--- src/rtl/mem_arbiter_if.sv ---
// Bus bundle between the two memory masters, the arbiter and the single-port memory.
// The slave modport is the arbiter's view; the master modport is the requesters plus the memory.
interface mem_arbiter_if #(
  parameter int AW = 32,
  parameter int DW = 32
);
  logic          m0_req;
  logic          m0_we;
  logic [AW-1:0] m0_addr;
  logic [DW-1:0] m0_wdata;
  logic          m0_ack;

  logic          m1_req;
  logic          m1_we;
  logic [AW-1:0] m1_addr;
  logic [DW-1:0] m1_wdata;
  logic          m1_ack;

  logic [DW-1:0] rdata;
  logic [1:0]    gnt;

  logic          mem_en;
  logic          mem_we;
  logic [AW-1:0] mem_addr;
  logic [DW-1:0] mem_wdata;
  logic [DW-1:0] mem_rdata;

  modport slave (
    input  m0_req, m0_we, m0_addr, m0_wdata,
    output m0_ack,
    input  m1_req, m1_we, m1_addr, m1_wdata,
    output m1_ack,
    output rdata, gnt,
    output mem_en, mem_we, mem_addr, mem_wdata,
    input  mem_rdata
  );

  modport master (
    output m0_req, m0_we, m0_addr, m0_wdata,
    input  m0_ack,
    output m1_req, m1_we, m1_addr, m1_wdata,
    input  m1_ack,
    input  rdata, gnt,
    input  mem_en, mem_we, mem_addr, mem_wdata,
    output mem_rdata
  );
endinterface

--- src/rtl/mem_arbiter.sv ---
// Two-master arbiter for a fixed-latency single-port memory: write acks at r+2, read acks at r+MEM_LAT+2.
// Losing master is stalled by holding its req unacknowledged; requests are only sampled while idle.
module mem_arbiter #(
  parameter int AW       = 32,
  parameter int DW       = 32,
  parameter int MEM_LAT  = 2,
  parameter int ARB_MODE = 0
) (
  input  logic         clk,
  input  logic         reset,
  mem_arbiter_if.slave bus
);

  typedef enum logic [1:0] {IDLE, ISSUE, WAIT, DONE} state_t;

  localparam logic [3:0] CNT_INIT = 4'(MEM_LAT - 1);

  state_t        state_q, state_d;
  logic [1:0]    gnt_q, gnt_d;
  logic          last_q, last_d;
  logic          we_q, we_d;
  logic [AW-1:0] addr_q, addr_d;
  logic [DW-1:0] wdata_q, wdata_d;
  logic [3:0]    cnt_q, cnt_d;
  logic [DW-1:0] rdata_q, rdata_d;
  logic          win_m1;

  // last_q=1 means m1 was granted last, so m0 takes the first contested grant after reset.
  always_comb begin
    if (ARB_MODE == 1) begin
      win_m1 = !bus.m0_req;
    end else if (bus.m0_req && bus.m1_req) begin
      win_m1 = !last_q;
    end else begin
      win_m1 = bus.m1_req;
    end
  end

  always_comb begin
    state_d = state_q;
    gnt_d   = gnt_q;
    last_d  = last_q;
    we_d    = we_q;
    addr_d  = addr_q;
    wdata_d = wdata_q;
    cnt_d   = cnt_q;
    rdata_d = rdata_q;
    case (state_q)
      IDLE: begin
        if (bus.m0_req || bus.m1_req) begin
          gnt_d   = win_m1 ? 2'b10 : 2'b01;
          last_d  = win_m1;
          we_d    = win_m1 ? bus.m1_we    : bus.m0_we;
          addr_d  = win_m1 ? bus.m1_addr  : bus.m0_addr;
          wdata_d = win_m1 ? bus.m1_wdata : bus.m0_wdata;
          state_d = ISSUE;
        end
      end
      ISSUE: begin
        if (we_q) begin
          state_d = DONE;
        end else begin
          cnt_d   = CNT_INIT;
          state_d = WAIT;
        end
      end
      WAIT: begin
        if (cnt_q == 4'd0) begin
          rdata_d = bus.mem_rdata;
          state_d = DONE;
        end else begin
          cnt_d = cnt_q - 4'd1;
        end
      end
      DONE: begin
        gnt_d   = 2'b00;
        state_d = IDLE;
      end
      default: begin
        gnt_d   = 2'b00;
        state_d = IDLE;
      end
    endcase
  end

  always_ff @(posedge clk or negedge reset) begin
    if (!reset) begin
      state_q <= IDLE;
      gnt_q   <= 2'b00;
      last_q  <= 1'b1;
      we_q    <= 1'b0;
      addr_q  <= '0;
      wdata_q <= '0;
      cnt_q   <= 4'd0;
      rdata_q <= '0;
    end else begin
      state_q <= state_d;
      gnt_q   <= gnt_d;
      last_q  <= last_d;
      we_q    <= we_d;
      addr_q  <= addr_d;
      wdata_q <= wdata_d;
      cnt_q   <= cnt_d;
      rdata_q <= rdata_d;
    end
  end

  // Every output is a register or a decode of the state register, never of the request inputs.
  assign bus.mem_en    = (state_q == ISSUE);
  assign bus.mem_we    = (state_q == ISSUE) && we_q;
  assign bus.mem_addr  = addr_q;
  assign bus.mem_wdata = wdata_q;
  assign bus.m0_ack    = (state_q == DONE) && gnt_q[0];
  assign bus.m1_ack    = (state_q == DONE) && gnt_q[1];
  assign bus.gnt       = gnt_q;
  assign bus.rdata     = rdata_q;

endmodule

--- src/flat_wrapper.sv ---
// flat-port wrapper written by rule: the top's interface ports become plain ports
module mem_arbiter_flat 
#(
  parameter int AW       = 32,
  parameter int DW       = 32,
  parameter int MEM_LAT  = 2,
  parameter int ARB_MODE = 0
)
  (clk, reset, bus_m0_req, bus_m0_we, bus_m0_addr, bus_m0_wdata, bus_m0_ack, bus_m1_req, bus_m1_we, bus_m1_addr, bus_m1_wdata, bus_m1_ack, bus_rdata, bus_gnt, bus_mem_en, bus_mem_we, bus_mem_addr, bus_mem_wdata, bus_mem_rdata);
  mem_arbiter_if #(.AW(AW), .DW(DW)) bus_i ();
  input  logic clk;
  input  logic reset;
  input wire logic [$bits(bus_i.m0_req)-1:0] bus_m0_req;
  input wire logic [$bits(bus_i.m0_we)-1:0] bus_m0_we;
  input wire logic [$bits(bus_i.m0_addr)-1:0] bus_m0_addr;
  input wire logic [$bits(bus_i.m0_wdata)-1:0] bus_m0_wdata;
  output wire logic [$bits(bus_i.m0_ack)-1:0] bus_m0_ack;
  input wire logic [$bits(bus_i.m1_req)-1:0] bus_m1_req;
  input wire logic [$bits(bus_i.m1_we)-1:0] bus_m1_we;
  input wire logic [$bits(bus_i.m1_addr)-1:0] bus_m1_addr;
  input wire logic [$bits(bus_i.m1_wdata)-1:0] bus_m1_wdata;
  output wire logic [$bits(bus_i.m1_ack)-1:0] bus_m1_ack;
  output wire logic [$bits(bus_i.rdata)-1:0] bus_rdata;
  output wire logic [$bits(bus_i.gnt)-1:0] bus_gnt;
  output wire logic [$bits(bus_i.mem_en)-1:0] bus_mem_en;
  output wire logic [$bits(bus_i.mem_we)-1:0] bus_mem_we;
  output wire logic [$bits(bus_i.mem_addr)-1:0] bus_mem_addr;
  output wire logic [$bits(bus_i.mem_wdata)-1:0] bus_mem_wdata;
  input wire logic [$bits(bus_i.mem_rdata)-1:0] bus_mem_rdata;
  assign bus_i.m0_req = bus_m0_req;
  assign bus_i.m0_we = bus_m0_we;
  assign bus_i.m0_addr = bus_m0_addr;
  assign bus_i.m0_wdata = bus_m0_wdata;
  assign bus_m0_ack = bus_i.m0_ack;
  assign bus_i.m1_req = bus_m1_req;
  assign bus_i.m1_we = bus_m1_we;
  assign bus_i.m1_addr = bus_m1_addr;
  assign bus_i.m1_wdata = bus_m1_wdata;
  assign bus_m1_ack = bus_i.m1_ack;
  assign bus_rdata = bus_i.rdata;
  assign bus_gnt = bus_i.gnt;
  assign bus_mem_en = bus_i.mem_en;
  assign bus_mem_we = bus_i.mem_we;
  assign bus_mem_addr = bus_i.mem_addr;
  assign bus_mem_wdata = bus_i.mem_wdata;
  assign bus_i.mem_rdata = bus_mem_rdata;
  mem_arbiter #(.AW(AW), .DW(DW), .MEM_LAT(MEM_LAT), .ARB_MODE(ARB_MODE)) u_core (.clk(clk), .reset(reset), .bus(bus_i));
endmodule
--- config.mk ---
export PLATFORM = asap7
export DESIGN_NAME = mem_arbiter_flat
export DESIGN_NICKNAME = d
export VERILOG_FILES = /design/src/rtl/mem_arbiter_if.sv /design/src/rtl/mem_arbiter.sv /design/src/flat_wrapper.sv
export SDC_FILE = /design/constraint.sdc
export NUM_CORES = 1
export LEC_CHECK = 0
export ABC_AREA = 1
export BUFFER_PORTS_ARGS = -buffer_cell BUFx2_ASAP7_75t_R
export CAP_MARGIN = 10
export CORE_MARGIN = 0.5
export CORE_UTILIZATION = 50
export CORNER = BC
export DETAILED_ROUTE_END_ITERATION = 8
export PLACE_DENSITY_LB_ADDON = 0.2
export SYNTH_ARGS = -nofsm -noshare
export SYNTH_HDL_FRONTEND = slang
export SYNTH_SLANG_ARGS = --single-unit
export TNS_END_PERCENT = 1
--- constraint.sdc ---
# times in ps, capacitances in fF
create_clock -name clk -period 410 [get_ports clk]
set_input_delay 20.5 -clock clk [delete_from_list [all_inputs] [get_ports clk]]
set_output_delay 20.5 -clock clk [all_outputs]
set_load 2 [all_outputs]
==> results.yml, run 1 <==
outcome:
  status: "finished, final reports clean"
global_routing:
  grt_pass1_wl_um: 3642
  grt_max_degree: 68
  grt_pass1_vias: 8268
  grt.total_usage_pct: 12.16
  grt_overflow: 0
finish:
  final_nets: 1586
  multiInputGateArea_um2: 44.02
  seq_area_um2: 40.18
  drive_gt1_share_pct: 35.86
  fill_cells: 1084
  diodes: 0
  syn_to_final_growth_pct: 41.70
pwr:
  total_power_uw: 2309
  p_leak_uw: 0.06859
  ir_drop_uv: 5740
  power.density_nw_per_um2: 16310
synthesis:
  async_flop_share_pct: 100.0
  yosys.cell_types.count: 19
  ys.flop_type: "DFFASRHQNx1"
  synthAdderAreaFrac_pct: 0
  synth.top_cells.by_count: "INVx1 (271), NAND2x1 (177), DFFASRHQNx1 (106), OAI21x1 (106), NOR2x1 (72)"
  syn-cell-area_um2: 99.89
  yosysMostFrequentCell: "INVx1"
  synthSimpleGateAreaFrac_pct: 23.49
  synth_comb_area_leader: "simple AND/OR/NAND/NOR gates"
  synth_compound_area_share_pct: 20.52
  netlist.area_leader.share_pct: 40.23
  syn_inst: 861
  avgSynthCellArea_um2: 0.1160
  ys_ff_latch: 106
  synth_largest_area_cell: "DFFASRHQNx1"
  yosys.area_share.xor_xnor_pct: 0
  yosysSeqAreaShare_pct: 40.23
  ys_warn_count: 1
  synth_area_leaders: "DFFASRHQNx1 (40%), NAND2x1 (16%), OAI21x1 (12%)"
setup_path:
  path_common_cell: "NAND2x1"
  crit_arrival_ps: 288
  cp_top_family: "simple AND/OR/NAND/NOR gates"
  setup.worst_path.start_class: "register"
  slowest_delay_ps: 60
  path_cells: "NAND2x1 -> NOR2x1 -> NAND2x2 -> BUFx6f -> NAND2x1 -> OAI21x1"
  crit_fanout: 42
  cp_num_buf_inv: 1
  crit_slowest_cell: "DFFASRHQNx1"
  worstSetupPathType: "reg -> reg"
  cp.required_ps: 447
  cp-end-kind: "register"
clocking:
  cts_root_buf: "BUFx4"
  path_clk_slew_ps: 24
  numCtsBuffers: 9
  cts_tree: "done"
  clk_path_buf_depth: 2
  postCtsResizedCells: 0
  cts.sinks: 106
  clock_latency_ps: 51
  cts_max_level: 3
sta:
  hold_violations: 0
  finalCritPeriodShare_pct: 61.07
  skew_ps: 3.725
  setup_violations: 0
  min_period_ps: 250.4
  slew_headroom_pct: 34.85
  drv_slew: 0
  worst_slew_pin_slew_ps: 208.5
  fin_setup_tns_ps: 0
  max_freq_mhz: 3994
  rsz0062_at_grt: "no"
  fin_hold_ws_ps: 1.812
floorplanning:
  initial_utilization_pct: 50.48
  rows: 52
  pin_count: 268
  die_h_um: 15.13
  die_area_um2: 229.0
  core-area_um2: 197.9
  die_w_um: 15.13
routing:
  wl_um: 2214
  num_vias: 8559
  drc: 0
  ant_nets: 0
  viasPerCell: 5.598
  wl_per_cell_um: 1.448
  drtIter0Drc: 104
  drtPass1Iterations: 4
placed_design:
  dp_hpwl_um: 1480
  io_buffers: 267
  gp_congestion: 0.5451
job:
  maxCapViolCount: 0
min_path:
  hold_class: "in -> reg"
## layout by cell type (no fill, tap or decap), drive strengths merged
cell type	instances
AND2	2
AND3	2
AO21	1
AOI21	69
BUF	496
DFFASRHQN	106
INV	279
NAND2	179
NAND3	5
NOR2	73
OAI21	106
OR2	1
TIEHI	106
## routing by layer
layer  global-route usage, %  routed length (um)  up-vias
M1                         -                   -     3464
M3                     24.45                1066      542
M2                     28.43                 800     4410
M4                     3.227                 261      143
M5                     3.457                  87        0
M6                         0                   0        0
M7                         0                   0        -
## final timing paths
path / start / endpoint / slack, ps / depth (start not counted)
worst max-delay path: u_core.cnt_q[0] / u_core.bus.rdata[30] / 160 / 6
worst min register to register: u_core.last_q / u_core.last_q / 43 / 1
min in group asynchronous: reset / u_core.last_q / 13 / 5
worst max register to register: u_core.cnt_q[0] / u_core.bus.rdata[30] / 160 / 6
worst min-delay path: bus_mem_rdata[7] / u_core.bus.rdata[7] / 2 / 5
max in group asynchronous: reset / u_core.bus.rdata[2] / 353 / 5
## stage by stage
step	setup slack (ps)	instance area, um2	util, %	instances
global route	152.3	141.5	71.53	1529
finish	159.6	141.5	71.53	1529
detailed placement	165.7	124.6	62.96	1304
floorplan	230.0	104.5	-	966
CTS	162.9	141.3	71.42	1526
global placement	171.9	124.6	62.96	1304
## registers in the layout, summed over array words and instances (netlist names)
name,count
u_core.bus.gnt,2
u_core.bus.mem_addr,32
u_core.last_q,1
u_core.bus.rdata,32
u_core.cnt_q,4
u_core.we_q,1
u_core.state_q,2
u_core.bus.mem_wdata,32
## tightest hold or removal path, stage by stage
cell and delay (ps):
BUFx2 10, BUFx2 12, BUFx2 12, INVx1 6, OAI21x1 6
## area by class of cell
class                   count  area share [%]
tie cells                 106           3.276
clock buffers              10          0.8138
well taps                 104           2.143
inverters                 273           8.457
multi-input cells         438           31.10
flip-flops and latches    106           28.39
clock inverters             6          0.4017
repair buffers            486           25.42
## cell families (layout without fill, tap and decap cells)
logic type / Yosys count / after routing
simple gates: 262 / 262
other cells: 1 / 106
flops: 106 / 106
buf+inv: 316 / 775
compound gates: 176 / 176
## power breakdown
group / internal (uW) / switching, uW
Clock: 80.6 / 140
Sequential: 645 / 73.4
Combinational: 545 / 825
Total: 1270 / 1040
## what timing repair did
item | CTS | global route
endpoints found under the hold margin | 118 | 3
hold buffers | 206 | 3
setup buffers | 0 | 0
No activity file was read; power rests on OpenSTA's default activity.
==> run 2, diff against run 1 <==
- clock period: 410 -> 240 ps (I/O delays scaled with it)
==> results.yml, run 2 (synthesis results as in run 1) <==
placed_design:
  io_buffers: 267
  placed_cell_area_um2: 125.6
  dp_hpwl_um: 1532
  gp_congestion: 0.5554
global_routing:
  grt_pass1_wl_um: 3871
  grt_max_degree: 68
  grt.total_usage_pct: 13.05
  grt_pass1_vias: 8664
  grt_overflow: 0
sta:
  fin_setup_tns_ps: -23.29
  drv_slew: 0
  slew_headroom_pct: 48.36
  skew_ps: 2.899
  hold_violations: 0
  finalCritPeriodShare_pct: 102.0
  final.setup.worst_slack_ps: -4.749
  max_freq_mhz: 4086
  setup_violations: 13
  min_period_ps: 244.7
  worst_slew_pin_slew_ps: 165.3
setup_path:
  worstSetupPathType: "reg -> reg"
  crit_fanout: 67
  crit_arrival_ps: 283
  cp.required_ps: 278
  cp-end-kind: "register"
  setup.worst_path.start_class: "register"
clocking:
  clk_path_buf_depth: 2
  cts.sinks: 106
  path_clk_slew_ps: 24
  cts_max_level: 3
  cts_root_buf: "BUFx4"
  cts_tree: "done"
  numCtsBuffers: 9
  clock_latency_ps: 50
min_path:
  hold_class: "in -> reg"
finish:
  drive_gt1_share_pct: 42.41
  final_cell_mix: "BUFx2 (629), INVx1 (271), NAND2x1 (176)"
  diodes: 0
  final_nets: 1748
  utilization_pct: 77.80
  syn_to_final_growth_pct: 54.12
  fin_area_um2: 154.0
  layout_commonest_cell: "BUFx2"
pwr:
  p_leak_uw: 0.07635
  power.density_nw_per_um2: 27720
  ir_drop_uv: 8488
  switching_share_pct: 44.02
  p_int_uw: 2389
  pwr-share-clk_pct: 8.3
  seqPwrFrac_pct: 28.8
  power_switching_uw: 1879
  comb_power_share_pct: 62.9
routing:
  wl_um: 2540
  drc: 0
  viasPerCell: 5.636
  num_vias: 9531
  wl_per_cell_um: 1.502
  drtPass1Iterations: 3
  drtIter0Drc: 160
  ant_nets: 0
floorplanning:
  initial_utilization_pct: 50.48
  die_h_um: 15.13
  die_w_um: 15.13
  die_area_um2: 229.0
  core-area_um2: 197.9
  pin_count: 268
  rows: 52
job:
  maxCapViolCount: 0
outcome:
  violations: "setup timing"
  status: "finished, violations left"
run 2: path summary, 6_finish.rpt:
check,start,endpoint,slack (ps),cells past startpoint
hold reg to reg,u_core.last_q,u_core.last_q,43,1
setup / recovery,u_core.state_q[0],u_core.bus.mem_addr[29],-5,7
max in group asynchronous,reset,u_core.bus.mem_wdata[8],182,5
setup reg to reg,u_core.state_q[0],u_core.bus.mem_addr[29],-5,7
min in group asynchronous,reset,u_core.last_q,9,5
hold / removal,bus_mem_rdata[19],u_core.bus.rdata[19],3,6
run 2: metrics by stage:
| stage | hold slack, ps | setup WS, ps | cells | total power (uW) |
|---|---|---|---|---|
| after global routing | 0.7543 | -6.656 | 1691 | 4420 |
| after global placement | 24.95 | 41.76 | 1313 | 3448 |
| after floorplan | -13.79 | 60.00 | 966 | 2910 |
| after detailed placement | 25.33 | 39.23 | 1313 | 3463 |
| final | 2.828 | -4.749 | 1691 | 4268 |
| after CTS | -18.10 | 12.79 | 1598 | 4098 |
run 2: layer usage:
metal,share of wire [%],routed length [um],track usage [%],vias up
M7,0,0,0,-
M1,-,-,-,3788
M3,50,1271,26.75,699
M2,32,825,29.21,4902
M5,4.5,115,4.087,0
M4,13,328,3.747,142
M6,0,0,0,0
run 2: critical path: stages (launching register included):
cell and delay, ps:
DFFASRHQNx1 63, NAND2x2 16, NOR2x2 12, BUFx6f 49, OAI21x1 20, BUFx2 20, NAND2x1 7, BUFx2 14
run 2: timing repair:
item,CTS,global route
endpoints found under the hold margin,125,24
hold buffers,269,93
endpoints found under the setup margin,0,0
gates resized for setup,0,0
setup buffers,0,0
run 2: final cells by class:
| type | instances | area (um2) |
|---|---|---|
| Clock buffer | 9 | 0.9185 |
| Clock inverter | 7 | 1.035 |
| Fill cell | 938 | 43.93 |
| Inverter | 273 | 11.97 |
| Multi-Input combinational cell | 438 | 44.02 |
| Sequential cell | 106 | 40.18 |
| Tap cell | 104 | 3.033 |
| Tie cell | 106 | 4.636 |
| Timing Repair Buffer | 648 | 48.16 |
run 2: power by group through the flow:
stage / combinational, uW / sequential [uW] / clock [uW]
global route: 2800 / 1240 / 378
global placement: 2210 / 1240 / 0
detailed placement: 2210 / 1250 / 0
finish: 2680 / 1230 / 354
floorplan: 1680 / 1230 / 0
CTS: 2510 / 1230 / 358
==> run 3, diff against run 2 <==
- HOLD_SLACK_MARGIN: not set -> 5.0
==> results.yml, run 3 (synthesis results as in run 1) <==
routing:
  wl_per_cell_um: 1.532
  viasPerCell: 5.634
  drtIter0Drc: 162
  ant_nets: 0
  drc: 0
  num_vias: 9820
  drtPass1Iterations: 4
  wl_um: 2671
setup_path:
  crit_arrival_ps: 313
  setup.worst_path.start_class: "register"
  r2r.worst_path.cells: 7
  reg2reg_to: "u_core.bus.mem_addr[29]"
  r2r-start: "u_core.state_q[0]"
  cp.required_ps: 279
  crit_fanout: 67
  cp-end-kind: "register"
  worstSetupPathType: "reg -> reg"
  regToRegSetupSlack_ps: -34
pwr:
  power.density_nw_per_um2: 28280
  comb_power_share_pct: 64.4
  switching_share_pct: 43.39
  power_switching_uw: 1935
  pwr-share-clk_pct: 8.0
  p_leak_uw: 0.07861
  seqPwrFrac_pct: 27.6
  p_int_uw: 2525
  ir_drop_uv: 8500
clocking:
  postCtsResizedCells: 0
  clock_latency_ps: 51
  cts_root_buf: "BUFx4"
  cts_max_level: 3
  path_clk_slew_ps: 25
  cts_tree: "done"
  clk_path_buf_depth: 2
  cts.sinks: 106
  numCtsBuffers: 9
finish:
  final_cell_mix: "BUFx2 (681), INVx1 (271), NAND2x1 (176)"
  drive_gt1_share_pct: 44.23
  layout_commonest_cell: "BUFx2"
  diodes: 0
  utilization_pct: 79.72
  final_nets: 1800
  syn_to_final_growth_pct: 57.92
floorplanning:
  die_w_um: 15.13
  initial_utilization_pct: 50.48
  core-area_um2: 197.9
  rows: 52
  die_h_um: 15.13
  pin_count: 268
  die_area_um2: 229.0
sta:
  fin_setup_tns_ps: -841.8
  worst_slew_pin_slew_ps: 240.6
  max_freq_mhz: 3648
  slew_headroom_pct: 24.81
  hold_violations: 0
  drv_slew: 0
  min_period_ps: 274.1
  final.setup.worst_slack_ps: -34.10
  finalCritPeriodShare_pct: 114.2
  setup_violations: 38
  skew_ps: 3.172
job:
  maxCapViolCount: 0
outcome:
  violations: "setup timing"
  status: "finished, violations left"
global_routing:
  grt_max_degree: 68
  grt_overflow: 0
  grt.total_usage_pct: 13.10
  grt_pass1_wl_um: 3873
  grt_pass1_vias: 8707
min_path:
  hold_class: "in -> reg"
  holdPathEnd: "u_core.bus.mem_wdata[7]"
  hold_start: "bus_m1_wdata[7]"
  holdPathStages: 7
placed_design:
  io_buffers: 267
  dp_hpwl_um: 1532
  gp_congestion: 0.5554
-- run 3: cell count changes in the layout (fill, tap and decap cells not counted), sizes merged --
cell / before / now
BUF: 657 / 709
-- run 3: cell type report --
class	instances	area (um2)
repair buffers	700	51.95
clock buffers	9	0.9185
fillers	878	40.14
flip-flops and latches	106	40.18
clock inverters	7	1.035
tie cells	106	4.636
inverters	273	11.97
multi-input cells	438	44.02
well taps	104	3.033
-- run 3: worst max path at each step --
stage	from	endpoint	slack, ps	cells after the start
after floorplan	u_core.cnt_q[0]	u_core.bus.rdata[0]	60	6
final	u_core.state_q[0]	u_core.bus.mem_addr[29]	-34	7
after detailed placement	u_core.state_q[0]	u_core.bus.mem_addr[21]	39	5
after CTS	u_core.state_q[0]	u_core.bus.mem_addr[14]	13	7
after global routing	u_core.state_q[0]	u_core.bus.mem_wdata[2]	-36	7
after global placement	u_core.state_q[0]	u_core.bus.mem_addr[14]	42	5
-- run 3: power groups by stage --
stage	logic, uW	registers (uW)	clock network [uW]
finish	2870	1230	357
global route	2990	1240	377
detailed placement	2210	1250	0
CTS	2590	1230	358
floorplan	1680	1230	0
global placement	2210	1240	0
-- run 3: per-stage QoR --
stage	power (uW)	setup WS (ps)	hold WS, ps	cell area, um2	cells
4_1_cts	4174	12.79	-18.43	147.2	1599
5_1_grt	4612	-36.32	7.511	157.7	1743
3_3_place_gp	3448	41.76	24.95	125.6	1313
3_5_place_dp	3463	39.23	25.33	125.6	1313
6_report	4460	-34.10	7.300	157.7	1743
2_1_floorplan	2910	60.00	-13.79	104.5	966
-- run 3: worst max-delay path: stages, from the launching register on --
cell         delay (ps)
DFFASRHQNx1          63
NAND2x2              16
NOR2x2               12
BUFx6f               36
OAI21x1              22
BUFx2                21
NAND2x1               7
BUFx2                14
-- run 3: metal layers --
layer,global-route usage [%],wire (um)
M2,28.61,852
M3,27.55,1375
M4,3.713,333
M5,4.033,110
M6,0,0
M7,0,0
-- run 3: repair_timing --
item	CTS	global route
hold endpoints to repair	125	36
setup buffers	0	0
hold buffers	270	144
